## src/rtl/fetch_unit_pkg.sv

```systemverilog
// Shared definitions for the instruction-fetch stage: next-PC select codes,
// fetch FSM state encoding and reset defaults.
package fetch_unit_pkg;

    localparam logic [1:0] PC_SEL_SEQ    = 2'b00;
    localparam logic [1:0] PC_SEL_PCIMM  = 2'b01;
    localparam logic [1:0] PC_SEL_RS1IMM = 2'b10;

    localparam logic [31:0] DEFAULT_RESET_PC  = 32'h0000_0000;
    localparam logic [31:0] DEFAULT_NOP_INSTR = 32'h0000_0013;

    typedef enum logic [2:0] {
        StReset,
        StReq,
        StWait,
        StHold,
        StFault
    } fetch_state_e;

endpackage

```

## src/rtl/fetch_unit_next_pc_calc.sv

```systemverilog
// Combinational next-PC selection from decode controls, plus a flag for a
// target that is not word aligned.
module fetch_unit_next_pc_calc
    import fetch_unit_pkg::*;
(
    input  logic [31:0] pc,
    input  logic [1:0]  pc_sel,
    input  logic        branch_taken,
    input  logic [31:0] imm_32,
    input  logic [31:0] rs1_data,
    output logic [31:0] next_pc,
    output logic        misaligned
);

    logic [31:0] pc_plus_4;
    logic [31:0] pc_plus_imm;
    logic [31:0] rs1_plus_imm;

    always_comb begin
        pc_plus_4    = pc + 32'd4;
        pc_plus_imm  = pc + imm_32;
        rs1_plus_imm = rs1_data + imm_32;

        next_pc = pc_plus_4;
        unique case (pc_sel)
            PC_SEL_SEQ:    next_pc = branch_taken ? pc_plus_imm : pc_plus_4;
            PC_SEL_PCIMM:  next_pc = pc_plus_imm;
            // Indirect jump target drops bit 0; bit 1 still flags a misaligned target.
            PC_SEL_RS1IMM: next_pc = {rs1_plus_imm[31:1], 1'b0};
            default:       next_pc = pc_plus_4;
        endcase

        misaligned = (next_pc[1:0] != 2'b00);
    end

endmodule

```

## src/rtl/fetch_unit.sv

```systemverilog
// Instruction-fetch stage: owns the PC, issues one imem read at a time and
// holds the fetched word until retire, then steers to the next PC.
module fetch_unit
    import fetch_unit_pkg::*;
#(
    parameter logic [31:0] RESET_PC  = DEFAULT_RESET_PC,
    parameter logic [31:0] NOP_INSTR = DEFAULT_NOP_INSTR
) (
    input  logic        clk,
    input  logic        rst,
    output logic        imem_req_valid,
    input  logic        imem_req_ready,
    output logic [31:0] imem_addr,
    input  logic        imem_resp_valid,
    input  logic [31:0] imem_resp_data,
    output logic        instr_valid,
    output logic [31:0] instruction,
    output logic [31:0] pc,
    input  logic        retire,
    input  logic [1:0]  pc_sel,
    input  logic        branch_taken,
    input  logic [31:0] imm_32,
    input  logic [31:0] rs1_data,
    output logic        fetch_fault
);

    fetch_state_e state_q, state_d;
    logic [31:0]  pc_q, pc_d;
    logic [31:0]  instr_q, instr_d;
    logic         instr_valid_q, instr_valid_d;
    logic         fault_q, fault_d;

    logic [31:0]  next_pc;
    logic         next_pc_misaligned;

    fetch_unit_next_pc_calc u_next_pc_calc (
        .pc           (pc_q),
        .pc_sel       (pc_sel),
        .branch_taken (branch_taken),
        .imm_32       (imm_32),
        .rs1_data     (rs1_data),
        .next_pc      (next_pc),
        .misaligned   (next_pc_misaligned)
    );

    always_ff @(posedge clk or posedge rst) begin
        if (rst) begin
            state_q       <= StReset;
            pc_q          <= RESET_PC;
            instr_q       <= NOP_INSTR;
            instr_valid_q <= 1'b0;
            fault_q       <= 1'b0;
        end else begin
            state_q       <= state_d;
            pc_q          <= pc_d;
            instr_q       <= instr_d;
            instr_valid_q <= instr_valid_d;
            fault_q       <= fault_d;
        end
    end

    always_comb begin
        state_d       = state_q;
        pc_d          = pc_q;
        instr_d       = instr_q;
        instr_valid_d = instr_valid_q;
        fault_d       = fault_q;

        unique case (state_q)
            StReset: begin
                state_d = StReq;
            end
            StReq: begin
                if (imem_req_ready) begin
                    state_d = StWait;
                end
            end
            StWait: begin
                // Responses are only meaningful here; stray ones elsewhere are dropped.
                if (imem_resp_valid) begin
                    instr_d       = imem_resp_data;
                    instr_valid_d = 1'b1;
                    state_d       = StHold;
                end
            end
            StHold: begin
                if (retire) begin
                    pc_d          = next_pc;
                    instr_d       = NOP_INSTR;
                    instr_valid_d = 1'b0;
                    if (next_pc_misaligned) begin
                        fault_d = 1'b1;
                        state_d = StFault;
                    end else begin
                        state_d = StReq;
                    end
                end
            end
            StFault: begin
                state_d = StFault;
            end
            default: begin
                state_d = StReset;
            end
        endcase
    end

    assign imem_req_valid = (state_q == StReq);
    assign imem_addr      = pc_q;
    assign pc             = pc_q;
    assign instr_valid    = instr_valid_q;
    assign instruction    = instr_q;
    assign fetch_fault    = fault_q;

endmodule

```

## config.mk

```make
export PLATFORM = asap7
export DESIGN_NAME = fetch_unit
export DESIGN_NICKNAME = d
export VERILOG_FILES = /design/src/rtl/fetch_unit_pkg.sv /design/src/rtl/fetch_unit_next_pc_calc.sv /design/src/rtl/fetch_unit.sv
export SDC_FILE = /design/constraint.sdc
export NUM_CORES = 1
export LEC_CHECK = 0
export CORE_MARGIN = 1.5
export CORE_UTILIZATION = 40
export CORNER = BC
export DETAILED_ROUTE_END_ITERATION = 8
export DONT_BUFFER_PORTS = 1
export GPL_TIMING_DRIVEN = 0
export PLACE_DENSITY = 0.57
export SYNTH_ARGS = -nofsm -noshare
export SYNTH_HDL_FRONTEND = slang
export SYNTH_SLANG_ARGS = --single-unit
```

## constraint.sdc

```tcl
# times in ps, capacitances in fF
create_clock -name clk -period 327 [get_ports clk]
set_clock_uncertainty 5 [all_clocks]
set_input_delay 32.7 -clock clk [delete_from_list [all_inputs] [get_ports clk]]
set_output_delay 32.7 -clock clk [all_outputs]
set_load 1 [all_outputs]
```

* Word-level counts from Yosys, hierarchy flattened *
Index checks and enable logic that the tools add are counted.

operators by class
  equal/unequal tests = 9
  reduce and logical (&&, ||, !) cells = 8
  add/sub/neg operators = 3
  mux-type cells = 13

operators by type and width
  cell                                                                      count
  32-bit 2-to-1 mux                                                         3
  32-bit one-hot mux with 3 select lines                                    1
  32-bit adder                                                              2
  32-bit one-hot mux with 2 select lines                                    1
  32-bit by 3-bit adder with 32-bit output (second input constant)          1
  3-bit one-hot mux with 5 select lines                                     1
  3-bit 2-to-1 mux                                                          4
  3-bit AND reduction                                                       3
  3-bit by 2-bit == test with 1-bit output (second input constant)          2
  2-bit inequality test (second input constant)                             2
  2-bit nonzero test                                                        2
  3-bit by 1-bit == test with 1-bit output (second input constant)          1
  3-bit == test (second input constant)                                     1
  3-bit logical NOT                                                         1
  2-bit by 1-bit == test with 1-bit output (second input constant)          1
  2-bit == test (second input constant)                                     1
  2-bit logical NOT                                                         1
  1-bit 2-to-1 mux                                                          2
  2-bit by 1-bit inequality test with 1-bit output (second input constant)  1
  1-bit one-hot mux with 2 select lines                                     1
  2-bit AND reduction                                                       1

word-level totals
  register bits after elaboration = 69
  word-level logic and storage cells = 38
  input port bits = 104
  output and inout bits = 99

* Longest topological paths before layout *
Gate-level depths: netlist of run 1.

  depth after elaboration = 7
  gate-level depth with buffers = 12
  depth with buffers taken out = 12

* By module *
Synthesis of run 1 repeated with hierarchy kept, for this count alone.

unflattened totals
  cells, all modules = 1023
  area total of the unflattened synthesis = 125.344 um2

by module, submodules not included
  module                   seq. area each (um2)  area each (um2)  times used  cells an instance
  fetch_unit_next_pc_calc  0.000                 80.146           1           718
  fetch_unit               26.157                45.198           1           305

* Least setup slack after synthesis of run 1 *
OpenSTA, ideal clock, no wires.

  kind = register to register
  start point = register pc_q[3], in the netlist imem_addr[3]
  end point = register pc_q[30], in the netlist imem_addr[30]
  slack = -48.5 ps
  required time = 316.1 ps
  setup time = 5.9 ps
  stages on the path, launching flop included = 11
  arrival = 364.5 ps
  buffers on the path = 0
  period minus slack after synthesis = 375.5 ps
  cell sequence = DFFASRHQNx1 -> OR5x1 -> OR5x1 -> OR5x1 -> OR4x1 -> OR4x1 -> OR5x1 -> OR2x2 -> AO21x1 -> AO211x2 -> OA211x2

on the way
  cells in the longest elaborated chain, start to end = 3
  elaborated cells between the ends (all ways) = 4
  classes of those cells = add/sub (2); mux (2)

ends and longest elaborated chain
  item                                                                             line                                                          source
  from (decl)                                                                      fetch_unit.sv:28                                              logic [31:0] pc_q, pc_d;
  from (signal assigned)                                                           fetch_unit.sv:55                                              pc_q <= pc_d;
  32-bit by 3-bit adder with 32-bit output / 32-bit adder (equally long branches)  fetch_unit_next_pc_calc.sv:20, fetch_unit_next_pc_calc.sv:21
  32-bit 2-to-1 mux                                                                fetch_unit_next_pc_calc.sv:26                                 PC_SEL_SEQ: next_pc = branch_taken ? pc_plus_imm : pc_plus_4;
  32-bit one-hot mux with 3 select lines *                                         fetch_unit_next_pc_calc.sv:25                                 unique case (pc_sel)

Mark *: on every way between the ends. The rest lies on a longest branch, timed or not.
A chain may end at the register's enable or synchronous reset.

* Final worst setup path of run 1 *
  start point = register pc_q[8], in the netlist imem_addr[8]
  end point = register pc_q[29], in the netlist imem_addr[29]

The elaborated chain is that of the path after synthesis.

==> metrics.md, run 1 <==
| Metric | Value |
|---|---|
| DRC | 0 |
| CP Capture Type | flip-flop |
| DR pass1 iterations | 4 |
| Vias/cell | 7.78 |
| RSZ-0062 raised after global routing | true |
| WP data arrival | 382 ps |
| Reg-to-reg critical path startpoint | imem_addr[8] |
| Iter 0 DRT Violations | 272 |
| Most common cell in the netlist | INVx1 |
| R2r setup slk | -25 ps |
| Worst slack, placed | -67.0 ps |
| Static Leak | 86.5 nW |
| Mapped cell area | 122 µm² |
| Commonest register cell after synthesis | DFFASRHQNx1 |
| GPL Wtd Cong | 0.593 |
| Die X | 20.5 µm |
| Post-synthesis sequential area ratio | 21.4% |
| Final min period | 352 ps |
| Ys async rst share | 100% |
| Drt wl/cell | 2.70 µm |
| Area Growth Syn to Fin | 13.3% |
| WHS Path Cells | 3 |
| # port buffers | 0 |
| Die ar. | 420 µm² |
| Largest area contributor in the netlist | DFFASRHQNx1 |
| Die Height | 20.5 µm |
| Req. time, crit path | 357 ps |
| Worst Tran Pin Value | 132 ps |
| # diodes | 0 |
| Worst Setup Slack, final | -25.3 ps |
| Hold Path End | instruction[29] |
| Violated checks | negative setup slack |
| Peak supply drop | 0.00439 V |
| CTS tree | done |
| Final wirelength | 3500 µm |
| RR Endpoint | imem_addr[29] |
| Gate Count Post-Synth | 992 |
| WS Path Type | reg -> reg |
| Pin count of the biggest net entering global routing | 38 |
| Sink Count | 69 |
| Fmax | 2840 MHz |
| CTS Buf Count | 9 |
| I/O pins | 203 |
| Hold Crit Class | in -> reg |
| Root buf cell | BUFx4 |
| Number of global-route vias before repair | 8954 |
| Initial core utilization | 40.6% |
| Largest cells by area after synthesis | DFFASRHQNx1, XNOR2x2, AND2x2, XOR2x2, AO21x1 |
| # rows | 64 |
| GRT overflow | 0 |
| Final period utilization | 108% |
| Worst rel slew slack | 58.7% |
| Seq cells post-synth | 69 |
| Unique cell type count in the Yosys netlist | 40 |
| Syn avg cell area | 0.123 µm² |
| Setup TNS | -98.5 ps |
| Hold path start | imem_resp_data[29] |
| CTS clk-pin slew, worst paths | 22 ps |
| Commonest cells post-synth | INVx1, AND2x2, AO21x1, BUFx2, DFFASRHQNx1 |
| Startpoint class of the critical path | flip-flop |
| CP max FO | 6 |
| Final HPWL DP | 2790 µm |
| H-tree level count | 3 |
| Power Density | 21800 nW/µm² |
| Clock tree buffer depth | 2 |
| Register-to-Register Path Depth | 11 |
| Skew-Pair Late Insertion Delay | 50 ps |
| Final Hold Fails | 0 |
| Max Slew Vio Count | 0 |
| Vias | 10.1k |
| Status | finished, violations left |
| Share of post-route cells with drive strength above 1 | 49.8% |
| First-pass GRT wire length | 5100 µm |
| Ys Warns | 1 |
| Core Area | 301 µm² |
| Maxcap violations | 0 |
| Layout net count | 1272 |
| Post-route antenna net violation count | 0 |
| Final setup fails | 5 |
| Yosys top cell area share | 21.4% |
| Total GRT Usage | 9.80% |
[cells by family after synthesis]
group           share of synthesized area (%)
compound gates                           27.9
xor+xnor                                 15.7
fa+ha+maj                                5.70
buf+inv                                  8.34
flops                                    21.4
other cells                            0.0358
simple gates                             20.9
[layout by cell type (no fill, tap or decap), types with 3 or more instances in the layout]
master,count
OA21x2,40
BUFx4,9
AND2x2,99
OA211x2,33
XOR2x2,52
NOR2x1,17
DFFASRHQNx1,69
OR2x2,32
AO22x1,43
BUFx3,13
AOI211x1,6
AO21x1,79
AOI22x1,4
XNOR2x2,68
OAI21x1,11
AO32x1,13
AOI21x1,16
INVx5,3
OR4x1,11
MAJx2,50
AND3x1,38
OA31x2,6
AO221x1,22
NAND2x1,33
AND5x1,3
OR3x1,24
BUFx2,156
NAND3x1,5
TIEHIx1,69
OR5x1,6
OA22x2,4
INVx1,103
AND4x1,8
[sequential cells by signal, summed over array words and instances (netlist names)]
register	count
fetch_fault	1
imem_addr	32
instr_valid	1
instruction	32
state_q	3
[metal layers]
metal	track usage, %	share of wire [%]	routed length, µm
M2	23.0	40	1400
M5	2.81	4.9	172
M6	0	0	0
M3	19.1	46	1600
M4	2.86	9.6	335
M7	0	0	0
[critical path, stage by stage, from the launching register on]
cell and delay [ps]:
DFFASRHQNx1 61, OR3x1 30, OR5x1 39, OR5x1 33, OR4x1 30, OR4x1 30
BUFx3 18, OR4x1 24, XNOR2x2 21, AO21x1 13, AO221x1 14, OA21x2 16
[worst max-delay path by stage]
stage                     to          from  slack (ps)
2_1_floorplan  imem_addr[30]  imem_addr[5]         -36
3_3_place_gp   imem_addr[30]  imem_addr[3]         -65
3_5_place_dp   imem_addr[30]  imem_addr[5]         -67
4_1_cts        imem_addr[29]  imem_addr[2]         -29
5_1_grt        imem_addr[30]  imem_addr[5]         -28
6_report       imem_addr[29]  imem_addr[8]         -25
[final cells by class]
class / count / area (µm²)
multi-input cells: 741 / 86.1
inverters: 105 / 4.62
fillers: 1705 / 163
flip-flops and latches: 69 / 26.2
repair buffers: 96 / 7.51
clock buffers: 9 / 0.919
well taps: 128 / 3.73
plain buffers: 75 / 5.47
tie cells: 69 / 3.02
clock inverters: 7 / 1.11
[through the flow]
stage	std cells	hold WS (ps)	utilization (%)	cell area, µm²	power [mW]
6_report	1299	2.10	46.0	139	3.03
5_1_grt	1299	0.100	46.0	139	3.15
4_1_cts	1295	0.135	45.9	138	3.04
3_5_place_dp	1189	29.5	42.9	129	2.69
3_3_place_gp	1188	29.4	42.8	129	2.69
2_1_floorplan	1060	28.5	-	125	2.46
[where the power goes]
group / switching (mW) / internal, mW / total (mW)
sequential: 0.114 / 0.522 / 0.636
combinational: 1.01 / 1.15 / 2.17
clock: 0.143 / 0.0827 / 0.226
[repair_timing]
item	in CTS	in global routing
hold buffers	77	4
endpoints found under the hold margin	68	4
gates resized for setup	3	4
setup endpoints to repair	10	7
pin swaps	8	12
setup buffers	13	2
gates cloned	0	0
Note: power is estimated with default switching activity, not from simulation.
==> inputs of run 2 (changes only) <==
- CAP_MARGIN: unset -> 10
- GPL_ROUTABILITY_DRIVEN: unset -> 0
- SETUP_SLACK_MARGIN: unset -> 20.0
==> metrics.md, run 2 (synthesized netlist as in run 1, its figures left out) <==
| Metric | Value |
|---|---|
| Final Hold Fails | 0 |
| I/O pins | 203 |
| Power Density | 22000 nW/µm² |
| Req. time, crit path | 366 ps |
| CTS Buf Count | 9 |
| Clock tree buffer depth | 2 |
| Layout net count | 1285 |
| Final HPWL DP | 2780 µm |
| Most frequent cells in the layout | BUFx2, INVx1, AND2x2 |
| CP Capture Type | flip-flop |
| Reg area | 26.2 µm² |
| Net Sw Frac | 41.6% |
| Die ar. | 420 µm² |
| WS Path Type | reg -> reg |
| Skew-Pair Late Insertion Delay | 49 ps |
| Total GRT Usage | 9.77% |
| Fillers | 1654 |
| Worst rel slew slack | 59.2% |
| First-pass GRT wire length | 5100 µm |
| Worst Tran Pin Value | 130 ps |
| Setup TNS | -82.3 ps |
| Max Slew Vio Count | 0 |
| Drt wl/cell | 2.67 µm |
| Static Leak | 87.5 nW |
| Multi-input combinational cell area | 86.1 µm² |
| Status | finished, violations left |
| DRC | 0 |
| Commonest non-fill, non-tap cell in the layout | BUFx2 |
| Int Pwr | 1.79 mW |
| Utilization after layout | 46.3% |
| Die X | 20.5 µm |
| R2r setup slk | -27 ps |
| Share of post-route cells with drive strength above 1 | 50.6% |
| Startpoint class of the critical path | flip-flop |
| Sequential share of power | 20.5% |
| Root buf cell | BUFx4 |
| Die Height | 20.5 µm |
| Sink Count | 69 |
| CP max FO | 3 |
| DR pass1 iterations | 4 |
| Peak supply drop | 0.00414 V |
| Maxcap violations | 0 |
| Hold Crit Class | in -> reg |
| Violated checks | negative setup slack |
| Pwr Total | 3.07 mW |
| Iter 0 DRT Violations | 190 |
| Number of global-route vias before repair | 9107 |
| # diodes | 0 |
| Worst Setup Slack, final | -26.6 ps |
| Vias/cell | 7.81 |
| Area Growth Syn to Fin | 14.1% |
| Core Area | 301 µm² |
| Clock power share | 7.2% |
| Final period utilization | 108% |
| Power share of the combinational group | 72.3% |
| Fmax | 2830 MHz |
| H-tree level count | 3 |
| Final wirelength | 3500 µm |
| Pin count of the biggest net entering global routing | 38 |
| Sw Pwr | 1.28 mW |
| CTS tree | done |
| Vias | 10.2k |
| # port buffers | 0 |
| CTS clk-pin slew, worst paths | 20 ps |
| RSZ-0062 raised after global routing | true |
| # rows | 64 |
| GRT overflow | 0 |
| WP data arrival | 392 ps |
| Final min period | 354 ps |
| Final setup fails | 5 |
| Post-route antenna net violation count | 0 |
| Initial core utilization | 40.6% |
-- run 2: worst max-delay path, cell delays in order, from the launching register on --
cell and delay (ps):
DFFASRHQNx1 45, BUFx6f 16, OR5x1 30, OR5x1 40
OR5x1 33, OR4x1 30, OR4x1 32, OR5x1 34
OR2x2 21, AO21x1 18, AO211x2 17, OA211x2 26
-- run 2: final timing paths --
| check | end | start | cells past startpoint |
|---|---|---|---|
| min | instruction[25] | imem_resp_data[25] | 3 |
| max reg2reg | imem_addr[30] | imem_addr[2] | 11 |
| min in group asynchronous | instruction[18] | rst | 2 |
| max | imem_addr[30] | imem_addr[2] | 11 |
| max in group asynchronous | instruction[1] | rst | 3 |
| min reg2reg | imem_addr[18] | imem_addr[18] | 1 |
-- run 2: stage by stage --
step                      hold WS, ps  worst slack (ps)  area, µm²  instances
after floorplan                  28.5             -35.6        125       1060
after global placement           29.4             -65.4        129       1188
after detailed placement         29.4             -65.1        129       1189
after CTS                       0.336             -26.6        138       1296
after global routing          0.00919             -29.8        140       1312
final                            2.16             -26.6        140       1312
-- run 2: what timing repair did --
| action | 4_1_cts | 5_1_grt |
|---|---|---|
| setup buffers | 15 | 9 |
| resized for setup | 7 | 2 |
| setup endpoints to repair | 15 | 11 |
| hold endpoints to repair | 70 | 7 |
| hold buffers | 76 | 7 |
| pin swaps | 11 | 10 |
-- run 2: routing by layer --
layer | up-vias | track usage [%] | routed length [µm]
M3 | 678 | 19.0 | 1590
M5 | 0 | 2.93 | 177
M7 | - | 0 | 0
M1 | 3755 | - | -
M2 | 5671 | 23.1 | 1360
M4 | 140 | 2.63 | 368
M6 | 0 | 0 | 0
-- run 2: power by group through the flow --
stage | Clock (mW) | Combinational (mW) | Sequential (mW)
2_1_floorplan | 0 | 1.82 | 0.639
3_3_place_gp | 0 | 2.03 | 0.657
3_5_place_dp | 0 | 2.03 | 0.655
4_1_cts | 0.224 | 2.18 | 0.634
5_1_grt | 0.232 | 2.32 | 0.638
6_report | 0.220 | 2.22 | 0.630
-- run 2: area by class of cell --
type | instances | area share, %
plain buffers | 76 | 4.02
clock inverters | 7 | 0.627
flip-flops and latches | 69 | 18.7
well taps | 128 | 2.67
tie cells | 69 | 2.16
clock buffers | 9 | 0.658
multi-input cells | 741 | 61.7
inverters | 105 | 3.34
repair buffers | 108 | 6.11
==> inputs of run 3 (changes only) <==
- ABC_AREA: unset -> 1
==> metrics.md, run 3 <==
| Metric | Value |
|---|---|
| Iter 0 DRT Violations | 179 |
| CP max FO | 5 |
| Multi-input combinational cell area | 103 µm² |
| Peak supply drop | 0.00463 V |
| Pwr Total | 3.52 mW |
| Commonest register cell after synthesis | DFFASRHQNx1 |
| Ys async rst share | 100% |
| GRT overflow | 0 |
| Number of global-route vias before repair | 10.5k |
| Fmax | 3670 MHz |
| DRC | 0 |
| # port buffers | 0 |
| Yosys top cell area share | 18.0% |
| Slowest cell on crit path | DFFASRHQNx1 |
| Ys Warns | 1 |
| M4 wire len | 356 µm |
| Die Height | 22.1 µm |
| Most common cell in the netlist | INVx1 |
| Total GRT Usage | 9.89% |
| Cts repair resizes | 0 |
| Seq cells post-synth | 69 |
| Maxcap violations | 0 |
| RSZ-0062 raised after global routing | false |
| Count of non-filler cells in the finished layout | 1613 |
| Final Hold Fails | 0 |
| Drt wl/cell | 2.49 µm |
| Power Density | 21700 nW/µm² |
| Syn avg cell area | 0.112 µm² |
| Reg area | 26.2 µm² |
| Die ar. | 487 µm² |
| CTS Buf Count | 9 |
| Vias | 11.7k |
| Static Leak | 91.4 nW |
| Max incr delay on CP | 49 ps |
| Largest area contributor in the netlist | DFFASRHQNx1 |
| Max Slew Vio Count | 0 |
| Worst slack, placed | 56.6 ps |
| Utilization after layout | 45.0% |
| Post-DP Area | 153 µm² |
| Final wirelength | 4020 µm |
| Largest cells by area after synthesis | DFFASRHQNx1, AOI21x1, OAI21x1, NOR2x1, XOR2x2 |
| Area Growth Syn to Fin | 11.2% |
| Fillers | 1992 |
| # rows | 70 |
| Final setup fails | 0 |
| Critical-path cell list | INVx2, NAND2x1, FAx1, INVx1, NOR3x1, NOR2x1, OAI21x1, AOI21x1, OAI21x1, AND2x2, NOR2x1, NOR2x1, AOI21x1 |
| Commonest non-fill, non-tap cell in the layout | INVx1 |
| Final HPWL DP | 3460 µm |
| Clock tree buffer depth | 2 |
| Placed insts | 1505 |
| Post-synthesis sequential area ratio | 18.0% |
| Post-route antenna net violation count | 0 |
| Commonest cells post-synth | INVx1, AOI21x1, NOR2x1, NAND2x1, OAI21x1 |
| WL M3 | 1950 µm |
| CP Capture Type | flip-flop |
| Gate Count Post-Synth | 1296 |
| Die X | 22.1 µm |
| Root buf cell | BUFx4 |
| First-pass GRT wire length | 5950 µm |
| DR pass1 iterations | 3 |
| Mapped cell area | 145 µm² |
| Share of post-route cells with drive strength above 1 | 31.2% |
| Initial core utilization | 40.5% |
| I/O pins | 203 |
| Req. time, crit path | 360 ps |
| CTS tree | done |
| Status | complete, no violations |
| Final min period | 273 ps |
| WP data arrival | 306 ps |
| Cell mode on critical path | NOR2x1 |
| Pin count of the biggest net entering global routing | 40 |
| Most frequent cells in the layout | INVx1, BUFx2, NOR2x1, AOI21x1, NAND2x1 |
| Final period utilization | 83.4% |
| # diodes | 0 |
| Vias/cell | 7.23 |
| Sink Count | 69 |
| Startpoint class of the critical path | flip-flop |
| Worst rel slew slack | 61.9% |
| Min Hold Slack | 3.71 ps |
| Final instance area | 162 µm² |
| Unique cell type count in the Yosys netlist | 43 |
| Worst Tran Pin Value | 122 ps |
| H-tree level count | 3 |
| Setup TNS | 0 ps |
| Core Area | 359 µm² |
| Skew-Pair Late Insertion Delay | 51 ps |
| Wl on M2 | 1520 µm |
| Layout net count | 1574 |
| Hold Crit Class | in -> reg |
| CTS clk-pin slew, worst paths | 20 ps |
| Worst Setup Slack, final | 54.4 ps |
| WS Path Type | reg -> reg |
-- run 3: cell count changes after synthesis, moves of 22 or more --
cell and change:
AOI21x1 +124, NOR2x1 +122, OAI21x1 +101, INVx1 +93, NAND2x1 +89, XNOR2x2 -54
MAJx2 -43, AO22x1 -42, OA211x2 -31, OR3x1 -24, AND2x2 -23, AND3x1 -23
XOR2x2 +22
-- run 3: cells by family after synthesis --
kind of cell / share of synthesized area, %
buffers and inverters: 11.1
and+or+nand+nor: 27.9
AOI/OAI and AO/OA: 32.0
DFF: 18.0
xor gates and xnor gates: 10.1
adders and majority gates: 0.912
other: 0.0301
-- run 3: routing by layer --
metal  vias to the layer above  part of all wire (%)  GRT usage, %
M2                        6442                    38          22.5
M1                        4425                     -             -
M7                           -                     0             0
M3                         645                    49          20.4
M6                           0                 0.025             0
M5                           2                   4.7          2.65
M4                         154                   8.9          2.46
-- run 3: area by class of cell --
type	instances	share of cell area, %
inverters	220	6.23
clock inverters	6	0.631
clock buffers	10	0.712
multi-input cells	934	63.8
repair buffers	93	4.34
flip-flops and latches	69	16.2
plain buffers	72	3.72
well taps	140	2.52
tie cells	69	1.87
-- run 3: critical path: cells and delay by family, from the launching register on --
family                   cells  cell delay (ps)
AO/OA/AOI/OAI                4               64
adder cells (fa/ha/maj)      1               17
flip-flops                   1               49
AND/OR/NAND/NOR              6               92
buffers and inverters        2               28
-- run 3: worst paths after layout --
path,startpoint,depth (start not counted),end,slack (ps)
min in group asynchronous,rst,3,imem_addr[24],11
hold reg to reg,fetch_fault,2,fetch_fault,44
setup reg to reg,imem_addr[0],13,imem_addr[28],54
hold / removal,imem_resp_data[13],3,instruction[13],4
setup / recovery,imem_addr[0],13,imem_addr[28],54
max in group asynchronous,rst,4,imem_addr[10],229
-- run 3: repair_timing --
item,4_1_cts,5_1_grt
hold endpoints to repair,61,6
endpoints found under the setup margin,0,0
hold buffers,90,2
setup buffers,0,0
-- run 3: power breakdown --
part / internal [mW] / leakage [nW] / switching [mW] / total (mW)
clock: 0.101 / 1.39 / 0.138 / 0.239
sequential: 0.517 / 8.07 / 0.113 / 0.631
combinational: 1.07 / 82.0 / 1.57 / 2.65
